File: config.mk
export PLATFORM = asap7
export DESIGN_NAME = vend_txn_controller_flat
export DESIGN_NICKNAME = d
export VERILOG_FILES = /design/src/rtl/vend_txn_controller_if.sv /design/src/rtl/vend_txn_controller.sv /design/src/flat_wrapper.sv
export SDC_FILE = /design/constraint.sdc
export NUM_CORES = 1
export LEC_CHECK = 0
export BUFFER_PORTS_ARGS = -buffer_cell BUFx2_ASAP7_75t_R
export CORE_MARGIN = 1
export CORE_UTILIZATION = 50
export CORNER = BC
export CTS_CLUSTER_SIZE = 24
export DETAILED_ROUTE_END_ITERATION = 10
export PLACE_DENSITY = 0.82
export SETUP_SLACK_MARGIN = 40.0
export SLEW_MARGIN = 0
export SYNTH_ARGS = -nofsm -noshare
export SYNTH_HDL_FRONTEND = slang
export SYNTH_SLANG_ARGS = --single-unit
File: constraint.sdc
# times in ps, capacitances in fF
create_clock -name clk -period 206 [get_ports clk]
set_input_delay 10.3 -clock clk [delete_from_list [all_inputs] [get_ports clk]]
set_output_delay 10.3 -clock clk [all_outputs]
set_load 2 [all_outputs]
File: src/rtl/vend_txn_controller_if.sv
// Front-end/dispenser signal bundle for the vending transaction controller.
// master drives coins, keypad and acknowledge; slave is the controller.
interface vend_txn_controller_if;
    logic       coin_valid;
    logic [3:0] coin_value;
    logic       sel_valid;
    logic [1:0] item_select;
    logic       cancel;
    logic       disp_ack;
    logic       disp_req;
    logic [1:0] disp_item;
    logic       change_valid;
    logic [3:0] change_amt;
    logic [3:0] credit;
    logic       coin_reject;
    logic       sel_reject;
    logic       busy;

    modport master (
        output coin_valid, coin_value, sel_valid, item_select, cancel, disp_ack,
        input  disp_req, disp_item, change_valid, change_amt, credit,
               coin_reject, sel_reject, busy
    );

    modport slave (
        input  coin_valid, coin_value, sel_valid, item_select, cancel, disp_ack,
        output disp_req, disp_item, change_valid, change_amt, credit,
               coin_reject, sel_reject, busy
    );
endinterface

File: src/rtl/vend_txn_controller.sv
// Vending transaction sequencer: accumulates coin credit, validates priced
// selections, handshakes with the dispenser and pays out change or refunds.
module vend_txn_controller #(
    parameter int unsigned PRICE0  = 5,
    parameter int unsigned PRICE1  = 7,
    parameter int unsigned PRICE2  = 10,
    parameter int unsigned PRICE3  = 12,
    parameter int unsigned TIMEOUT = 100
) (
    input logic                  clk,
    input logic                  reset,
    vend_txn_controller_if.slave bus
);
    localparam int unsigned TW = $clog2(TIMEOUT);

    typedef enum logic [1:0] {IDLE, CREDIT, DISPENSE, CHANGE} state_t;

    state_t          state_q, state_d;
    logic [3:0]      credit_q, credit_d;
    logic [TW-1:0]   tmo_q, tmo_d;
    logic            disp_req_q, disp_req_d;
    logic [1:0]      disp_item_q, disp_item_d;
    logic            change_valid_q, change_valid_d;
    logic [3:0]      change_amt_q, change_amt_d;
    logic            coin_reject_q, coin_reject_d;
    logic            sel_reject_q, sel_reject_d;
    logic            busy_q, busy_d;

    logic [3:0]      price;
    logic [4:0]      coin_sum;
    logic            coin_fits;
    logic            refund;

    always_comb begin
        unique case (bus.item_select)
            2'd0:    price = 4'(PRICE0);
            2'd1:    price = 4'(PRICE1);
            2'd2:    price = 4'(PRICE2);
            default: price = 4'(PRICE3);
        endcase
    end

    assign coin_sum  = {1'b0, credit_q} + {1'b0, bus.coin_value};
    assign coin_fits = bus.coin_valid && (coin_sum <= 5'd15);

    // Timeout counter defaults to clear; only an idle CREDIT cycle advances it.
    always_comb begin
        state_d        = state_q;
        credit_d       = credit_q;
        tmo_d          = '0;
        disp_req_d     = disp_req_q;
        disp_item_d    = disp_item_q;
        change_valid_d = 1'b0;
        change_amt_d   = '0;
        coin_reject_d  = bus.coin_valid;
        sel_reject_d   = 1'b0;
        refund         = 1'b0;

        unique case (state_q)
            IDLE: begin
                if (bus.sel_valid) begin
                    sel_reject_d = 1'b1;
                end else if (coin_fits && !bus.cancel) begin
                    coin_reject_d = 1'b0;
                    credit_d      = coin_sum[3:0];
                    if (bus.coin_value != '0) state_d = CREDIT;
                end
            end
            CREDIT: begin
                if (bus.cancel) begin
                    refund = 1'b1;
                end else if (bus.sel_valid) begin
                    if (credit_q >= price) begin
                        credit_d    = credit_q - price;
                        disp_item_d = bus.item_select;
                        disp_req_d  = 1'b1;
                        state_d     = DISPENSE;
                    end else begin
                        sel_reject_d = 1'b1;
                    end
                end else if (coin_fits) begin
                    coin_reject_d = 1'b0;
                    credit_d      = coin_sum[3:0];
                end else if (tmo_q == TW'(TIMEOUT - 1)) begin
                    refund = 1'b1;
                end else begin
                    tmo_d = tmo_q + TW'(1);
                end
            end
            DISPENSE: begin
                sel_reject_d = bus.sel_valid;
                if (bus.disp_ack) begin
                    disp_req_d = 1'b0;
                    if (credit_q != '0) refund = 1'b1;
                    else                state_d = IDLE;
                end
            end
            CHANGE: begin
                sel_reject_d = bus.sel_valid;
                state_d      = IDLE;
            end
        endcase

        if (refund) begin
            state_d        = CHANGE;
            change_valid_d = 1'b1;
            change_amt_d   = credit_q;
            credit_d       = '0;
        end

        busy_d = (state_d == DISPENSE) || (state_d == CHANGE);
    end

    always_ff @(posedge clk or negedge reset) begin
        if (!reset) begin
            state_q        <= IDLE;
            credit_q       <= '0;
            tmo_q          <= '0;
            disp_req_q     <= 1'b0;
            disp_item_q    <= '0;
            change_valid_q <= 1'b0;
            change_amt_q   <= '0;
            coin_reject_q  <= 1'b0;
            sel_reject_q   <= 1'b0;
            busy_q         <= 1'b0;
        end else begin
            state_q        <= state_d;
            credit_q       <= credit_d;
            tmo_q          <= tmo_d;
            disp_req_q     <= disp_req_d;
            disp_item_q    <= disp_item_d;
            change_valid_q <= change_valid_d;
            change_amt_q   <= change_amt_d;
            coin_reject_q  <= coin_reject_d;
            sel_reject_q   <= sel_reject_d;
            busy_q         <= busy_d;
        end
    end

    assign bus.disp_req     = disp_req_q;
    assign bus.disp_item    = disp_item_q;
    assign bus.change_valid = change_valid_q;
    assign bus.change_amt   = change_amt_q;
    assign bus.credit       = credit_q;
    assign bus.coin_reject  = coin_reject_q;
    assign bus.sel_reject   = sel_reject_q;
    assign bus.busy         = busy_q;
endmodule

File: src/flat_wrapper.sv
// flat-port wrapper written by rule: the top's interface ports become plain ports
module vend_txn_controller_flat 
#(
    parameter int unsigned PRICE0  = 5,
    parameter int unsigned PRICE1  = 7,
    parameter int unsigned PRICE2  = 10,
    parameter int unsigned PRICE3  = 12,
    parameter int unsigned TIMEOUT = 100
)
  (clk, reset, bus_coin_valid, bus_coin_value, bus_sel_valid, bus_item_select, bus_cancel, bus_disp_ack, bus_disp_req, bus_disp_item, bus_change_valid, bus_change_amt, bus_credit, bus_coin_reject, bus_sel_reject, bus_busy);
  vend_txn_controller_if bus_i ();
  input logic clk;
  input logic reset;
  input wire logic [$bits(bus_i.coin_valid)-1:0] bus_coin_valid;
  input wire logic [$bits(bus_i.coin_value)-1:0] bus_coin_value;
  input wire logic [$bits(bus_i.sel_valid)-1:0] bus_sel_valid;
  input wire logic [$bits(bus_i.item_select)-1:0] bus_item_select;
  input wire logic [$bits(bus_i.cancel)-1:0] bus_cancel;
  input wire logic [$bits(bus_i.disp_ack)-1:0] bus_disp_ack;
  output wire logic [$bits(bus_i.disp_req)-1:0] bus_disp_req;
  output wire logic [$bits(bus_i.disp_item)-1:0] bus_disp_item;
  output wire logic [$bits(bus_i.change_valid)-1:0] bus_change_valid;
  output wire logic [$bits(bus_i.change_amt)-1:0] bus_change_amt;
  output wire logic [$bits(bus_i.credit)-1:0] bus_credit;
  output wire logic [$bits(bus_i.coin_reject)-1:0] bus_coin_reject;
  output wire logic [$bits(bus_i.sel_reject)-1:0] bus_sel_reject;
  output wire logic [$bits(bus_i.busy)-1:0] bus_busy;
  assign bus_i.coin_valid = bus_coin_valid;
  assign bus_i.coin_value = bus_coin_value;
  assign bus_i.sel_valid = bus_sel_valid;
  assign bus_i.item_select = bus_item_select;
  assign bus_i.cancel = bus_cancel;
  assign bus_i.disp_ack = bus_disp_ack;
  assign bus_disp_req = bus_i.disp_req;
  assign bus_disp_item = bus_i.disp_item;
  assign bus_change_valid = bus_i.change_valid;
  assign bus_change_amt = bus_i.change_amt;
  assign bus_credit = bus_i.credit;
  assign bus_coin_reject = bus_i.coin_reject;
  assign bus_sel_reject = bus_i.sel_reject;
  assign bus_busy = bus_i.busy;
  vend_txn_controller #(.PRICE0(PRICE0), .PRICE1(PRICE1), .PRICE2(PRICE2), .PRICE3(PRICE3), .TIMEOUT(TIMEOUT)) u_core (.clk(clk), .reset(reset), .bus(bus_i));
endmodule
==> results of run 1 <==
cell usage in the layout, fill, tap and decap left out:
| cell type | Yosys | layout |
|---|---|---|
| AND2x2 | 8 | 5 |
| AND2x4 | 1 | 4 |
| AND3x1 | 11 | 10 |
| AND3x2 | 0 | 1 |
| AND4x1 | 2 | 2 |
| AO21x1 | 9 | 9 |
| AO221x1 | 1 | 1 |
| AO22x1 | 2 | 2 |
| AO32x1 | 2 | 2 |
| AOI22x1 | 1 | 1 |
| BUFx12 | 0 | 1 |
| BUFx2 | 2 | 35 |
| BUFx3 | 0 | 29 |
| BUFx6f | 1 | 7 |
| DFFASRHQNx1 | 23 | 23 |
| FAx1 | 4 | 4 |
| INVx1 | 25 | 23 |
| INVx2 | 1 | 3 |
| MAJx2 | 1 | 1 |
| NAND2x1 | 10 | 9 |
| NAND2x2 | 0 | 1 |
| NOR2x1 | 9 | 7 |
| NOR2x2 | 0 | 2 |
| NOR3x1 | 1 | 1 |
| OA211x2 | 3 | 3 |
| OA21x2 | 6 | 6 |
| OAI21x1 | 4 | 4 |
| OR2x2 | 5 | 5 |
| OR2x4 | 1 | 1 |
| OR3x1 | 3 | 3 |
| OR3x2 | 2 | 2 |
| OR4x1 | 2 | 2 |
| OR5x1 | 1 | 1 |
| TIEHIx1 | 1 | 23 |
| XNOR2x2 | 6 | 6 |
| XOR2x2 | 2 | 2 |
repair_timing:
action,4_1_cts,5_1_grt
endpoints found under the hold margin,26,0
hold buffers,7,0
gates resized for setup,6,6
pin swaps,9,3
setup buffers,5,3
gates cloned,0,0
setup endpoints to repair,22,22
metal layers:
| layer | up-vias | wire length (um) |
|---|---|---|
| M7 | - | 0 |
| M6 | 0 | 0 |
| M5 | 0 | 14 |
| M4 | 19 | 53 |
| M3 | 121 | 239 |
| M2 | 911 | 134 |
| M1 | 639 | - |
power by group:
group	total, mW	switching (mW)	internal [mW]	leakage, nW
sequential	0.223	0.0251	0.198	2.46
clock	0.106	0.0530	0.0529	0.359
combinational	0.678	0.318	0.360	14.0
stage by stage:
step	hold slack (ps)	std cells	total power [mW]	utilization, %	area [um2]
2_1_floorplan	-6.60	172	0.651	-	21.7
3_3_place_gp	22.7	268	0.814	68.3	27.0
3_5_place_dp	23.1	268	0.823	68.3	27.0
4_1_cts	3.69	284	0.970	72.9	28.9
5_1_grt	3.72	287	1.03	74.2	29.4
6_report	3.24	287	1.01	74.2	29.4
layout make-up:
type	instances	area share [%]
clock buffer	4	1.54
inverter	26	4.02
sequential	23	29.7
tap	46	4.57
multi-input combinational	97	36.7
tie	23	3.43
timing repair buffer	68	20.1
worst reg2reg max path: cells and delay by family (launching register included):
kind | cells | stage delay (ps)
adder cells (fa/ha/maj) | 1 | 18
AO/OA/AOI/OAI | 5 | 92
AND/OR/NAND/NOR | 3 | 53
flip-flops | 1 | 50
registers in the layout, indices dropped and copies added (netlist names), 2 cells and up:
register	cells
u_core.bus.change_amt	4
u_core.bus.credit	4
u_core.bus.disp_item	2
u_core.tmo_q	7
worst max-delay path by stage:
stage                               from                    to  depth (start not counted)
floorplan           u_core.bus.credit[0]  u_core.bus.credit[3]                          9
global placement    u_core.bus.credit[1]  u_core.bus.credit[1]                          9
detailed placement  u_core.bus.credit[1]  u_core.bus.credit[3]                          9
CTS                 u_core.bus.credit[1]  u_core.bus.credit[3]                          9
global route        u_core.bus.credit[1]  u_core.bus.credit[3]                          9
finish              u_core.bus.credit[1]  u_core.bus.credit[3]                          9
logic make-up after synthesis:
family	after synthesis	synth area share, %
XOR/XNOR	8	6.22
AND/OR/NAND/NOR	56	25.1
adder cells (fa/ha/maj)	5	4.60
other	1	0.212
AO/OA/AOI/OAI	28	14.6
buffers and inverters	29	7.00
flip-flops	23	42.3
==> flow_metrics.py, run 1 <==
metrics = {
    "detailed_routing": {
        "routed-via-count": 1690,
        "drt_first_iter_violations": 21,
        "dr.pass1.iters": 4,
        "viasPerCell": 5.89,
        "antenna_left": 0,
        "wl_per_cell_um": 1.54,
        "drc": 0,
        "wl_um": 441,
    },
    "die": {
        "die_w_um": 8.42,
        "core_um2": 39.6,
        "rows": 23,
        "start_util_pct": 52.1,
        "die_y_um": 8.42,
        "num_io_pins": 27,
        "die_area_um2": 70.9,
    },
    "hold_path": {
        "hold_path_class": "input port to asynchronous set/reset pin",
    },
    "timing": {
        "fin_setup_tns_ps": -198,
        "finalCritPeriodShare_pct": 109,
        "slew_viol_final": 0,
        "worst_pin_slew_ps": 76.6,
        "fmax_mhz": 4460,
        "fin_skew_ps": 2.68,
        "timing.final.ws_setup_ps": -18.3,
        "period_needed_ps": 224,
        "grt_setup_unrepaired": "true",
        "setup_viol": 19,
        "hold_viol_final": 0,
        "slew_headroom_pct": 76.1,
    },
    "worst_setup_path": {
        "cp_slowest_cell": "DFFASRHQNx1",
        "r2r_end": "u_core.bus.credit[3]",
        "arrival_ps": 250,
        "r2r_setup_slack_ps": -18,
        "crit_fanout": 4,
        "startpoint_type": "flop",
        "criticalPathCategory": "flop to flop",
        "cp.required_ps": 232,
        "r2r-start": "u_core.bus.credit[1]",
        "path_buf_inv": 0,
        "cp_cell_sequence": "AO21x1 > OA211x2 > OA21x2 > FAx1 > AND3x2 > OR2x2 > OAI21x1 > NOR2x1 > AO32x1",
        "reg2regPathDepth": 9,
        "max_stage_delay_ps": 50,
        "crit_family": "compound AO/OA/AOI/OAI gates",
        "end_kind": "flop",
    },
    "cts": {
        "h-tree-depth": 1,
        "root_buffer": "BUFx2",
        "cts_tree": "done",
        "cts_buffer_depth": 2,
        "clk_pin_slew_ps": 29,
        "numCtsBuffers": 3,
        "cts.sinks": 23,
        "clkLatencyLatePin_ps": 36,
    },
    "global_route": {
        "grt_pass1_vias": 1573,
        "grtUsageTotal_pct": 7.89,
        "grt_pass1_wl_um": 694,
        "grt_max_degree": 24,
        "grt_overflow": 0,
        "grt_use_m2_pct": 16.3,
        "grt_util_m3_pct": 16.7,
        "busiest_layer": "M3",
        "grtUsagem4_pct": 2.82,
    },
    "yosys": {
        "synth_top_area_share_pct": 42.3,
        "yosysSeqAreaShare_pct": 42.3,
        "yosysTopAreaCell": "DFFASRHQNx1",
        "syn-cell-area_um2": 20.6,
        "synth_warnings": 1,
        "ys.flop_type": "DFFASRHQNx1",
        "synth_cells": 150,
        "async_flop_share_pct": 100,
        "yosys-top-cells-count": "25 x INVx1, 23 x DFFASRHQNx1, 11 x AND3x1, 10 x NAND2x1",
        "syn_avg_cell_area_um2": 0.137,
        "synth.most_common_cell": "INVx1",
        "synth_seq_cells": 23,
        "yosysUniqueCellTypes": 31,
        "synthTopCellsByArea": "DFFASRHQNx1 42%, INVx1 5.3%, AND3x1 4.7%",
    },
    "power_and_ir_drop": {
        "vdd_ir_drop_max_uv": 8420,
        "p_leak_nw": 16.8,
        "p_per_area_nw_per_um2": 34300,
    },
    "placement": {
        "gp_congestion": 0.541,
        "hpwl_um": 329,
        "io_buffer_count": 26,
        "dp_worst_setup_slack_ps": -13.8,
    },
    "final_layout": {
        "register_area_um2": 8.72,
        "layout-drive-gt1-share_pct": 47.3,
        "area_growth_pct": 42.4,
        "fin_nets": 258,
        "diodes": 0,
        "multi_input_area_um2": 10.8,
        "nFillCells": 172,
    },
    "run_status": {
        "status": "finished, violations left",
        "violations": "negative setup slack",
    },
    "flow_run": {
        "maxCapViolations": 0,
    },
}
No activity file was read; power rests on OpenSTA's default activity.
==> run 2, diff against run 1 <==
--- a/config.mk
+++ b/config.mk
@@ -13,6 +13,7 @@
 export DETAILED_ROUTE_END_ITERATION = 10
 export PLACE_DENSITY = 0.82
 export SETUP_SLACK_MARGIN = 40.0
+export SKIP_LAST_GASP = 1
 export SLEW_MARGIN = 0
 export SYNTH_ARGS = -nofsm -noshare
 export SYNTH_HDL_FRONTEND = slang
==> run 2 against run 1 <==
  * The run still ends with negative setup slack unresolved
  * Worst setup slack worse by 0.86 ps
  * Die area unchanged
  * Sequential power hardly changed
  * Largest cell class unchanged
  * Largest power group unchanged
==> flow_metrics.py, run 2 (synthesis gave the netlist of run 1 again) <==
metrics = {
    "die": {
        "die_w_um": 8.42,
        "num_io_pins": 27,
        "die_area_um2": 70.9,
        "die_y_um": 8.42,
        "core_um2": 39.6,
        "start_util_pct": 52.1,
        "rows": 23,
    },
    "global_route": {
        "grt_pass1_wl_um": 694,
        "grt_max_degree": 24,
        "grt_overflow": 0,
        "grt_pass1_vias": 1573,
        "grtUsageTotal_pct": 7.89,
    },
    "timing": {
        "slew_headroom_pct": 75.5,
        "fin_setup_tns_ps": -198,
        "timing.final.ws_setup_ps": -19.1,
        "period_needed_ps": 225,
        "hold_viol_final": 0,
        "slew_viol_final": 0,
        "finalCritPeriodShare_pct": 109,
        "fin_skew_ps": 3.10,
        "setup_viol": 18,
        "grt_setup_unrepaired": "true",
        "worst_pin_slew_ps": 78.5,
        "fmax_mhz": 4440,
        "hold_ws_ps": 3.16,
    },
    "hold_path": {
        "hold_path_class": "input port to asynchronous set/reset pin",
    },
    "final_layout": {
        "largest_reg_flops": 7,
        "layout-drive-gt1-share_pct": 47.3,
        "diodes": 0,
        "final_cell_mix": "36 x BUFx2, 30 x BUFx3, 23 x INVx1, 23 x DFFASRHQNx1, 23 x TIEHIx1",
        "final_common_cell": "BUFx2",
        "nFillCells": 172,
        "area_growth_pct": 41.8,
        "top_register": "u_core.tmo_q",
        "fin_nets": 258,
    },
    "placement": {
        "gp_congestion": 0.541,
        "hpwl_um": 329,
        "io_buffer_count": 26,
    },
    "cts": {
        "root_buffer": "BUFx2",
        "numCtsBuffers": 3,
        "clk_pin_slew_ps": 30,
        "clkLatencyLatePin_ps": 36,
        "cts_buffer_depth": 2,
        "cts_tree": "done",
        "cts.sinks": 23,
        "h-tree-depth": 1,
    },
    "worst_setup_path": {
        "arrival_ps": 251,
        "cp.required_ps": 232,
        "r2r-start": "u_core.bus.credit[1]",
        "cp_cell_sequence": "AO21x1 > OA211x2 > OA21x2 > FAx1 > AND3x2 > OR2x2 > OAI21x1 > NOR2x1 > AO32x1",
        "max_stage_delay_ps": 50,
        "crit_fanout": 4,
        "cp_slowest_cell": "DFFASRHQNx1",
        "r2r_end": "u_core.bus.credit[3]",
        "end_kind": "flop",
        "reg2regPathDepth": 9,
        "criticalPathCategory": "flop to flop",
        "startpoint_type": "flop",
        "r2r_setup_slack_ps": -19,
    },
    "detailed_routing": {
        "drt_first_iter_violations": 29,
        "wl_per_cell_um": 1.49,
        "dr.pass1.iters": 2,
        "wl_um": 427,
        "drc": 0,
        "routed-via-count": 1670,
        "viasPerCell": 5.82,
        "antenna_left": 0,
    },
    "run_status": {
        "violations": "negative setup slack",
        "status": "finished, violations left",
    },
    "flow_run": {
        "maxCapViolations": 0,
    },
    "power_and_ir_drop": {
        "p_leak_nw": 16.7,
        "vdd_ir_drop_max_uv": 8280,
        "p_per_area_nw_per_um2": 34000,
    },
}
==> run 2: cell count changes in the layout (fill, tap and decap cells not counted) <==
cell    change
BUFx2       +1
BUFx3       +1
BUFx6f      -2
==> run 2: worst max-delay path, delay by kind of cell (launching register included) <==
kind | cells | cell delay [ps]
fa+ha+maj | 1 | 19
compound gates | 5 | 91
simple gates | 3 | 53
flops | 1 | 50
==> run 2: repair_timing <==
action,4_1_cts,5_1_grt
gates resized for setup,6,2
hold buffers,7,0
endpoints found under the hold margin,26,0
setup buffers,5,3
endpoints found under the setup margin,22,22
pin swaps,8,4
==> run 2: how the worst max path moves through the flow <==
stage | start | endpoint | cells past startpoint
2_1_floorplan | u_core.bus.credit[0] | u_core.bus.credit[3] | 9
3_3_place_gp | u_core.bus.credit[1] | u_core.bus.credit[1] | 9
3_5_place_dp | u_core.bus.credit[1] | u_core.bus.credit[3] | 9
4_1_cts | u_core.bus.credit[1] | u_core.bus.credit[3] | 9
5_1_grt | u_core.bus.credit[1] | u_core.bus.credit[3] | 9
6_report | u_core.bus.credit[1] | u_core.bus.credit[3] | 9
==> run 2: stage by stage <==
stage               power, mW  utilization (%)  std cells  instance area (um2)  setup slack, ps
finish                  0.993             73.9        287                 29.2            -19.1
global route             1.02             73.9        287                 29.2            -26.6
CTS                     0.969             72.9        284                 28.9            -16.1
detailed placement      0.823             68.3        268                 27.0            -13.8
global placement        0.814             68.3        268                 27.0            -10.4
floorplan               0.651                -        172                 21.7            -32.1
==> run 2: power by group <==
part,internal (mW),leakage [nW],total (mW),switching (mW)
Clock,0.0529,0.359,0.106,0.0535
Combinational,0.352,13.9,0.664,0.312
Sequential,0.198,2.46,0.223,0.0250
Total,0.603,16.7,0.993,0.391
==> run 2: cell type report <==
type                    instances  area [um2]  share of cell area [%]
clock buffers                   4       0.452                    1.55
repair buffers                 68        5.76                    19.7
inverters                      26        1.18                    4.04
tie cells                      23        1.01                    3.44
well taps                      46        1.34                    4.59
flip-flops and latches         23        8.72                    29.8
multi-input cells              97        10.8                    36.9
==> run 2: metal layers <==
metal	share of wire [%]	track usage, %	routed length, um	vias up
M5	3.5	2.71	15	0
M6	0	0	0	0
M7	0	0	0	-
M4	12	2.82	53	18
M1	-	-	-	640
M2	31	16.3	132	896
M3	53	16.7	226	116
==> run 3, diff against run 2 <==
--- a/config.mk
+++ b/config.mk
@@ -5,7 +5,7 @@
 export SDC_FILE = /design/constraint.sdc
 export NUM_CORES = 1
 export LEC_CHECK = 0
-export BUFFER_PORTS_ARGS = -buffer_cell BUFx2_ASAP7_75t_R
+export BUFFER_PORTS_ARGS = -buffer_cell BUFx3_ASAP7_75t_R
 export CORE_MARGIN = 1
 export CORE_UTILIZATION = 50
 export CORNER = BC
==> run 3 against run 2 <==
  * Sequential power about the same
  * Combinational power increased by 3%
  * Final cell count decreased by 0.35%
  * The flow still finishes with violations (negative setup slack)
  * Critical endpoint unchanged
  * Highest routed layer unchanged
  * Fmax decreased by 0.75%
  * Register-to-register slack got worse by 2 ps
  * Clock skew increased by 0.17 ps
==> flow_metrics.py, run 3 (synthesis gave the netlist of run 1 again) <==
metrics = {
    "timing": {
        "grt_setup_unrepaired": "true",
        "fmax_mhz": 4410,
        "hold_viol_final": 0,
        "worst_pin_slew_ps": 76.6,
        "slew_viol_final": 0,
        "period_needed_ps": 227,
        "slew_headroom_pct": 76.1,
        "setup_viol": 19,
        "fin_skew_ps": 3.28,
        "finalCritPeriodShare_pct": 110,
        "timing.final.ws_setup_ps": -20.8,
    },
    "die": {
        "die_y_um": 8.42,
        "die_area_um2": 70.9,
        "die_w_um": 8.42,
        "core_um2": 39.6,
        "num_io_pins": 27,
        "start_util_pct": 52.1,
        "rows": 23,
    },
    "final_layout": {
        "layout.cells.non_filler": 286,
        "final_cell_mix": "53 x BUFx3, 23 x DFFASRHQNx1, 23 x TIEHIx1",
        "top_register": "u_core.tmo_q",
        "fin_nets": 257,
        "layout-drive-gt1-share_pct": 48.3,
        "diodes": 0,
        "utilization_pct": 75.0,
        "area_growth_pct": 43.9,
        "nFillCells": 177,
        "final_common_cell": "BUFx3",
        "largest_reg_flops": 7,
    },
    "power_and_ir_drop": {
        "power.switching_mw": 0.398,
        "p_per_area_nw_per_um2": 34100,
        "pwr-share-clk_pct": 10.5,
        "p_seq_share_pct": 22.1,
        "p_int_mw": 0.614,
        "comb_power_share_pct": 67.4,
        "switching_share_pct": 39.3,
        "p_leak_nw": 17.3,
        "vdd_ir_drop_max_uv": 8850,
    },
    "cts": {
        "clk_pin_slew_ps": 29,
        "cts.sinks": 23,
        "cts_buffer_depth": 2,
        "h-tree-depth": 1,
        "cts_tree": "done",
        "numCtsBuffers": 3,
        "clkLatencyLatePin_ps": 36,
        "root_buffer": "BUFx2",
    },
    "detailed_routing": {
        "wl_per_cell_um": 1.58,
        "drt_first_iter_violations": 66,
        "antenna_left": 0,
        "viasPerCell": 5.90,
        "wl_m2_um": 141,
        "top_layer": "M5",
        "wl_um": 453,
        "routed-via-count": 1687,
        "wl_m3_um": 246,
        "dr.pass1.iters": 2,
        "drc": 0,
        "route.m4.wl_um": 50,
    },
    "placement": {
        "io_buffer_count": 26,
        "dp_cells": 268,
        "gp_congestion": 0.542,
        "hpwl_um": 356,
    },
    "worst_setup_path": {
        "cp.required_ps": 232,
        "arrival_ps": 253,
        "crit_fanout": 4,
        "end_kind": "flop",
        "criticalPathCategory": "flop to flop",
        "startpoint_type": "flop",
        "cp-startpoint": "u_core.bus.credit[1]",
        "r2r-start": "u_core.bus.credit[1]",
    },
    "global_route": {
        "grt_pass1_vias": 1655,
        "grt_pass1_wl_um": 739,
        "grt_overflow": 0,
        "grtUsageTotal_pct": 8.43,
        "grt_max_degree": 24,
    },
    "hold_path": {
        "hold_path_class": "input port to asynchronous set/reset pin",
    },
    "flow_run": {
        "maxCapViolations": 0,
    },
    "run_status": {
        "violations": "negative setup slack",
        "status": "finished, violations left",
    },
}
## run 3: area by class of cell
class,count,area [um2],area share [%]
Timing Repair Buffer,67,6.09,20.5
Multi-Input combinational cell,97,10.8,36.5
Inverter,26,1.22,4.13
Tap cell,46,1.34,4.52
Tie cell,23,1.01,3.39
Clock buffer,4,0.452,1.52
Sequential cell,23,8.72,29.4
## run 3: metrics by stage
stage                     hold slack, ps  area [um2]  power [mW]  setup TNS, ps  worst slack (ps)
final                              0.647        29.7        1.01           -216             -20.8
after global routing               0.402        29.7        1.04           -323             -27.6
after CTS                           1.57        29.0       0.969           -143             -18.1
after detailed placement            15.2        27.4       0.844          -74.9             -15.0
after global placement              14.9        27.4       0.834          -43.0             -10.6
after floorplan                    -6.60        21.7       0.651           -248             -32.1
## run 3: worst paths after layout
kind / endpoint / slack, ps / depth (start not counted)
min in group clk: u_core.bus.sel_reject / 2 / 4
worst max register to register: u_core.bus.credit[3] / -21 / 9
worst max-delay path: u_core.bus.credit[3] / -21 / 9
worst min register to register: u_core.bus.disp_req / 39 / 1
max in group asynchronous: u_core.bus.busy / 185 / 3
worst min-delay path: u_core.bus.credit[1] / 0.6 / 3
## run 3: critical path: stages, from the launching register on
cell	delay, ps
DFFASRHQNx1	50
AO21x1	18
OA211x2	25
OA21x2	19
FAx1	18
AND3x2	24
OR2x2	15
OAI21x1	10
NOR2x1	15
AO32x1	21
## run 3: power by group through the flow
stage	Sequential, mW	Clock [mW]	Combinational (mW)
after floorplan	0.243	0	0.408
after global placement	0.226	0	0.608
after detailed placement	0.227	0	0.617
after CTS	0.223	0.107	0.638
after global routing	0.226	0.112	0.706
final	0.224	0.106	0.683
## run 3: repair_timing
| item | 4_1_cts | 5_1_grt |
|---|---|---|
| endpoints found under the hold margin | 27 | 0 |
| pin swaps | 8 | 4 |
| endpoints found under the setup margin | 22 | 24 |
| setup buffers | 3 | 3 |
| gates resized for setup | 5 | 8 |
| hold buffers | 8 | 0 |
| gates cloned | 0 | 0 |
## run 3: per-layer routing
| layer | up-vias | global-route usage (%) |
|---|---|---|
| M6 | 0 | 0 |
| M7 | - | 0 |
| M5 | 0 | 2.27 |
| M2 | 899 | 17.0 |
| M4 | 18 | 2.52 |
| M3 | 133 | 19.1 |
| M1 | 637 | - |
